File: src/rtl/deserializador_fifo.sv
`default_nettype none
// ============================================================================
// Module      : deserializador_fifo
// Description : Serial-to-parallel converter. Words of WIDTH bits are queued
//               in a DEPTH-entry FIFO using the write_in/ack_in/data_ready
//               handshake. Define DESERIALIZADOR_PARITY_CHECK_EN to expect a
//               trailing even-parity bit after every word.
// Revision    : 1.0 - initial release
// ============================================================================
module deserializador_fifo #(
    parameter int WIDTH     = 8,
    parameter int DEPTH     = 4,
    parameter bit MSB_FIRST = 1'b1
) (
    input  logic                       clk_100KHz,
    input  logic                       reset,
    input  logic                       data_in,
    input  logic                       write_in,
    input  logic                       ack_in,
    output logic                       status_out,
    output logic [WIDTH-1:0]           data_out,
    output logic                       data_ready,
    output logic [$clog2(DEPTH+1)-1:0] count_out,
    output logic                       overflow_out,
    output logic                       parity_err_out
);

    localparam int PTR_W = $clog2(DEPTH);
    localparam int CNT_W = $clog2(DEPTH+1);
    localparam int BIT_W = $clog2(WIDTH+1);
    localparam logic [CNT_W-1:0] c_DEPTH = CNT_W'(DEPTH);

    logic [WIDTH-1:0] r_shift;
    logic [BIT_W-1:0] r_bit_cnt;
    logic [PTR_W-1:0] r_wr_ptr;
    logic [PTR_W-1:0] r_rd_ptr;
    logic [CNT_W-1:0] r_count;
    logic             r_overflow;
    logic             r_parity_err;
    logic [WIDTH-1:0] r_mem [DEPTH];

    logic             w_accept;
    logic             w_pop;
    logic             w_push;
    logic             w_perr;
    logic             w_shift_en;
    logic             w_cnt_wrap;
    logic [WIDTH-1:0] w_shift_next;
    logic [WIDTH-1:0] w_push_word;

    assign status_out = (r_count < c_DEPTH);
    assign w_accept   = write_in & status_out;
    assign data_ready = (r_count != '0);
    assign w_pop      = ack_in & data_ready;

    generate
        if (MSB_FIRST) begin : g_msb_first
            assign w_shift_next = (r_shift << 1) | WIDTH'(data_in);
        end else begin : g_lsb_first
            assign w_shift_next = (r_shift >> 1) | {data_in, {(WIDTH-1){1'b0}}};
        end
    endgenerate

`ifdef DESERIALIZADOR_PARITY_CHECK_EN
    // Position WIDTH carries the parity bit; the word is complete in r_shift.
    localparam logic [BIT_W-1:0] c_LAST = BIT_W'(WIDTH);
    assign w_cnt_wrap  = (r_bit_cnt == c_LAST);
    assign w_shift_en  = ~w_cnt_wrap;
    assign w_push      = w_accept & w_cnt_wrap & ~((^r_shift) ^ data_in);
    assign w_perr      = w_accept & w_cnt_wrap &  ((^r_shift) ^ data_in);
    assign w_push_word = r_shift;
`else
    localparam logic [BIT_W-1:0] c_LAST = BIT_W'(WIDTH-1);
    assign w_cnt_wrap  = (r_bit_cnt == c_LAST);
    assign w_shift_en  = 1'b1;
    assign w_push      = w_accept & w_cnt_wrap;
    assign w_perr      = 1'b0;
    assign w_push_word = w_shift_next;
`endif

    always_ff @(posedge clk_100KHz or negedge reset) begin
        if (!reset) begin
            r_shift      <= '0;
            r_bit_cnt    <= '0;
            r_wr_ptr     <= '0;
            r_rd_ptr     <= '0;
            r_count      <= '0;
            r_overflow   <= 1'b0;
            r_parity_err <= 1'b0;
        end else begin
            if (w_accept) begin
                r_bit_cnt <= w_cnt_wrap ? '0 : r_bit_cnt + 1'b1;
                if (w_shift_en) begin
                    r_shift <= w_shift_next;
                end
            end
            if (w_push) begin
                r_wr_ptr <= r_wr_ptr + 1'b1;
            end
            if (w_pop) begin
                r_rd_ptr <= r_rd_ptr + 1'b1;
            end
            case ({w_push, w_pop})
                2'b10:   r_count <= r_count + 1'b1;
                2'b01:   r_count <= r_count - 1'b1;
                default: r_count <= r_count;
            endcase
            r_overflow   <= write_in & ~status_out;
            r_parity_err <= w_perr;
        end
    end

    // Storage needs no reset: empty entries are masked on data_out.
    always_ff @(posedge clk_100KHz) begin
        if (w_push) begin
            r_mem[r_wr_ptr] <= w_push_word;
        end
    end

    assign data_out       = data_ready ? r_mem[r_rd_ptr] : '0;
    assign count_out      = r_count;
    assign overflow_out   = r_overflow;
    assign parity_err_out = r_parity_err;

endmodule
`default_nettype wire

File: config.mk
export PLATFORM = ihp-sg13g2
export DESIGN_NAME = deserializador_fifo
export DESIGN_NICKNAME = d
export VERILOG_FILES = /design/src/rtl/deserializador_fifo.sv
export SDC_FILE = /design/constraint.sdc
export NUM_CORES = 1
export LEC_CHECK = 0
export BUFFER_PORTS_ARGS = -buffer_cell sg13g2_buf_2
export CAP_MARGIN = 40
export CORE_ASPECT_RATIO = 1.1
export CORE_MARGIN = 24
export CORE_UTILIZATION = 58
export DETAILED_ROUTE_END_ITERATION = 8
export PLACE_DENSITY = 0.88
export SETUP_SLACK_MARGIN = 0.15
export SLEW_MARGIN = 10
export SYNTH_ARGS = -nofsm -noshare
export SYNTH_HDL_FRONTEND = slang
export SYNTH_SLANG_ARGS = --single-unit
File: constraint.sdc
create_clock -name clk_100KHz -period 1.7 [get_ports clk_100KHz]
set_clock_uncertainty 0.2 [all_clocks]
set_input_delay 0.34 -clock clk_100KHz [delete_from_list [all_inputs] [get_ports clk_100KHz]]
set_output_delay 0.34 -clock clk_100KHz [all_outputs]
set_load 0.03 [all_outputs]
# After elaboration in Yosys (flattened, before gate mapping)
# Memories as Yosys holds them, arrays and structs flattened.
# Index checks and enable logic that the tools add are counted.
[totals] latchBits=0 mem_bits_rw=32 memories=1 wordCells=29 input_bits=5 reg_bits=19 mem_bits_ro=0 out_inout_bits=15
[memory_table] name="r_mem" words=4 word_bits=8 read_ports=1 rd_ports_with_merged_regs=0 wr=1 line_no="40" text="logic [WIDTH-1:0] r_mem [DEPTH];"
[op_classes] n_addsub=5 div=0 n_shift=0 eq_ne=3 muxes=5 bitwise=6 reduce_logical=2 n_lt_le_gt_ge=1 mul=0
[ops] cell="$mux 8" count=1
[ops] cell="$or 8x1->8" count=1
[ops] cell="$pmux 3 s2" count=1
[ops] cell="$add 2x1->2 const B" count=2
[ops] cell="$add 4x1->4 const B" count=1
[ops] cell="$and 1x1->1" count=4
[ops] cell="$eq 4x3->1 const B" count=1
[ops] cell="$mux 4" count=1
[ops] cell="$add 3x1->3 const B" count=1
[ops] cell="$lt 3x3->1 const B" count=1
[ops] cell="$reduce_bool 3->1" count=1
[ops] cell="$sub 3x1->3 const B" count=1
[ops] cell="$eq 2x1->1 const B" count=1
[ops] cell="$eq 2x2->1 const B" count=1
[ops] cell="$mux 1" count=2
[ops] cell="$reduce_bool 2->1" count=1
[ops] cell="$not 1->1" count=1

# Depth between registers and ports, before layout
[logic_depth] depth_word=5 depth_mapped=5 mapped_depth_nobuf=4

# Worst setup path after synthesis
# No wires, ideal clock.
[synth_path] path_kind="input-to-reg" start="input port write_in" end="memory r_mem[1][1]" arrival_time_ns=1.156 required_ns=1.378 n_path_buf=1 setup_time_ns=0.122 setup_slack_ns=0.222 stages=5 cell_sequence="nand3b_1 -> or2_1 -> buf_4 -> nor3_2 -> mux2_1"
[synth_via] elab_chain_cells=4
[synth_lines] item="start, declared" line_no="18" text="input logic write_in,"
[synth_lines] item="$and 1x1->1" line_no="52" text="assign w_accept = write_in & status_out;"
[synth_lines] item="$and 1x1->1" line_no="76" text="assign w_push = w_accept & w_cnt_wrap;"
[synth_lines] item="$mux 1" line_no="115" text="if (w_push) begin"
[synth_lines] item="$mux 1 (implied by the code)" line_no="116" text="r_mem[r_wr_ptr] <= w_push_word;"
[synth_lines] item="end, declared" line_no="40"
# Every way passes these cells.

# Final worst setup path
[layout_path] start="register r_rd_ptr[0]" end="output port data_out[0]"
[layout_via] elab_chain_cells=2
[layout_lines] item="start, declared" line_no="36" text="logic [PTR_W-1:0] r_rd_ptr;"
[layout_lines] item="start signal, assigned" line_no="101" text="r_rd_ptr <= r_rd_ptr + 1'b1;"
[layout_lines] item="$mem_v2 4x8"
[layout_lines] item="$mux 8" line_no="120" text="assign data_out = data_ready ? r_mem[r_rd_ptr] : '0;"
[layout_lines] item="end, declared" line_no="21" text="output logic [WIDTH-1:0] data_out,"
# Every way passes these cells.

==> results.py <==
metrics = {
    "clock_tree": {
        "cts_sinks": 51,
        "clock_latency_ns": 0.23,
        "clk_root_buffer_cell": "buf_4",
        "clockBufferDepth": 2,
        "htreeDepth": 3,
        "cts_tree": "built",
        "clkTransAtPathRegs_ns": 0.05,
        "numCtsBuffers": 9,
    },
    "worst_setup_path": {
        "path_class": "flop to primary output",
        "r2r_end": "r_mem[1][3]",
        "cp_slowest_cell": "mux4_1",
        "end_kind": "primary output",
        "required_ns": 1.16,
        "crit_start": "r_rd_ptr[0]",
        "worstPathCellList": "buf_8 -> mux4_1 -> and2_1 -> buf_2",
        "r2r_start": "count_out[2]",
        "ff2ff_setup_slack_ns": 0.27,
        "cp.arrival_ns": 0.95,
        "cpPeakStageDelay_ns": 0.23,
        "setup.worst_path.start_class": "flop",
        "worstRegToRegCells": 6,
        "cp-endpoint": "data_out[0]",
        "critPathMaxFanout": 7,
    },
    "logic_synthesis": {
        "ys_ff_latch": 51,
        "yosysMostFrequentCell": "dfrbpq_1",
        "synth_area_leaders": "dfrbpq_1, mux2_1, mux4_1",
        "netlist_area_um2": 4090,
        "synthCells": 154,
        "synth-seq-area-share": 0.6109,
        "synth_area_per_cell_um2": 26.56,
        "yosys.area.top_type": "dfrbpq_1",
        "synth.top_cell.area_share": 0.6109,
        "synthFlopType": "dfrbpq_1",
        "yosys_warnings": 1,
        "synth.distinct_cells": 26,
        "synth_common_cells": "dfrbpq_1, mux2_1, and2_1",
    },
    "placement": {
        "finalWeightedCongestion": 0.4757,
        "io_buffers": 18,
        "post-place-ws_ns": 0.1707,
        "dp_cells": 209,
        "dpl.hpwl_um": 4767,
    },
    "route": {
        "drt-initial-drc-count": 59,
        "drt-metal2-wl_um": 3737,
        "drtPass1Iterations": 4,
        "drt_wl_total_um": 6371,
        "vias_per_cell": 5.812,
        "wl_metal4_um": 86,
        "top_layer": "Metal4",
        "ant_nets": 0,
        "metal3_length_um": 2546,
        "vias": 1331,
        "wire_per_inst_um": 27.82,
        "drc": 0,
    },
    "cells_and_area": {
        "drive_gt1_frac": 0.1921,
        "diodes": 0,
        "areaGrowthSynthToFinish_pct": 16.90,
        "finalCoreUtilization": 0.7215,
        "final_cells": 229,
        "num-nets-final": 231,
    },
    "grt": {
        "grt_pass1_wl_um": 9806,
        "overflow": 0,
        "grt_max_degree": 9,
        "antenna_found_initial": 0,
        "track_usage": 0.05325,
        "grt_pass1_vias": 1407,
    },
    "timing": {
        "finalSetupTns_ns": 0,
        "worst_slew_pin_slew_ns": 0.2268,
        "period_needed_ns": 1.492,
        "fmax_mhz": 670.4,
        "rsz0062_at_grt": "true",
        "post-route-period-util": 0.8774,
        "finalWorstSetupSlack_ns": 0.2084,
        "setup_violations": 0,
        "final_max_slew_viol_count": 0,
        "drv_fanout": 0,
        "finalHoldViolations": 0,
        "slew_headroom": 0.9095,
    },
    "die": {
        "die_y_um": 136.1,
        "start_util": 0.6172,
        "taps": 0,
        "row_count": 22,
        "die-area_um2": 17430,
        "num_io_pins": 20,
        "die_x_um": 128.1,
        "core-area_um2": 6626,
    },
    "min_path": {
        "hp-class": "primary input to flop",
    },
    "power_and_ir_drop": {
        "powerDensity_nw_per_um2": 812.1,
        "peakVddDrop_v": 0.005538,
        "leakage_uw": 0.1479,
        "p_total_uw": 3883,
    },
    "run": {
        "cap_violations": 0,
    },
    "run_status": {
        "status": "finished, final reports clean",
    },
}
what timing repair did:
| action | in CTS | in global routing |
|---|---|---|
| endpoints found under the setup margin | 9 | 8 |
| setup buffers | 2 | 4 |
| hold buffers | 0 | 0 |
| pin swaps | 1 | 1 |
| resized for setup | 4 | 7 |
final cells by class:
| cell class | count | area [um^2] |
|---|---|---|
| sequential | 51 | 2508 |
| fill | 268 | 1845 |
| multi-input combinational | 92 | 1510 |
| timing repair buffer | 36 | 350.2 |
| tie | 33 | 239.5 |
| clock buffer | 9 | 130.6 |
| clock inverter | 5 | 27.22 |
| inverter | 3 | 16.33 |
cell usage in the layout (no fill, tap or decap), types with 2 or more instances in the layout:
cell / Yosys / final
mux2_1: 40 / 40
inv_1: 3 / 8
xnor2_1: 6 / 6
nand3_1: 3 / 3
nand2_1: 2 / 2
mux4_1: 8 / 8
dfrbpq_2: 0 / 5
o21ai_1: 2 / 2
buf_2: 0 / 20
nand2b_1: 2 / 2
buf_1: 5 / 10
dfrbpq_1: 51 / 46
buf_4: 1 / 14
nor2b_1: 3 / 3
tiehi: 1 / 32
nand3b_1: 2 / 2
nor3_2: 4 / 4
and2_1: 11 / 11
metrics by stage:
stage          hold slack, ns  area, um^2
2_1_floorplan         0.05211        4315
3_3_place_gp          0.06304        4538
3_5_place_dp          0.07191        4538
4_1_cts               0.07248        4719
5_1_grt               0.06585        4781
6_report              0.08013        4781
cell families (layout without fill, tap and decap cells):
logic type                Yosys count  count (layout)  share of synthesized area
xor gates and xnor gates            7               7                    0.02484
and+or+nand+nor                    32              32                    0.07986
AOI/OAI and AO/OA                   5               5                    0.01241
buffers and inverters               9              53                    0.01642
DFF                                51              51                     0.6109
muxes                              48              48                     0.2520
other                               2              33                   0.003549
worst min-delay path by stage:
| stage | startpoint | to | slack [ns] | cells after the start |
|---|---|---|---|---|
| 6_report | write_in | overflow_out | 0.08 | 2 |
| 5_1_grt | write_in | overflow_out | 0.07 | 2 |
| 4_1_cts | write_in | overflow_out | 0.07 | 2 |
| 3_5_place_dp | r_bit_cnt[3] | r_bit_cnt[3] | 0.07 | 1 |
| 3_3_place_gp | r_bit_cnt[3] | r_bit_cnt[3] | 0.06 | 1 |
| 2_1_floorplan | r_bit_cnt[3] | r_bit_cnt[3] | 0.05 | 1 |
where the power goes:
group / total, uW / switching [uW] / internal [uW]
logic: 939 / 359 / 580
registers: 2490 / 237 / 2250
clock network: 454 / 250 / 204
worst max-delay path: cells and delay by family (launching register included):
family,cells,cell delay (ns)
muxes,1,0.23
buffers and inverters,2,0.21
and+or+nand+nor,1,0.08
DFF,1,0.20
state kept, by name (all words and copies together), names as in the netlist:
| name | count |
|---|---|
| count_out | 3 |
| overflow_out | 1 |
| r_bit_cnt | 4 |
| r_wr_ptr | 2 |
| r_mem | 32 |
| r_rd_ptr | 2 |
| r_shift | 7 |
layer usage:
metal / vias up / global-route usage
Metal1: 709 / -
Metal2: 604 / 0.1483
Metal3: 18 / 0.07387
Metal4: 0 / 0
Metal5: - / 0
Power figures use the tool's default switching activity.
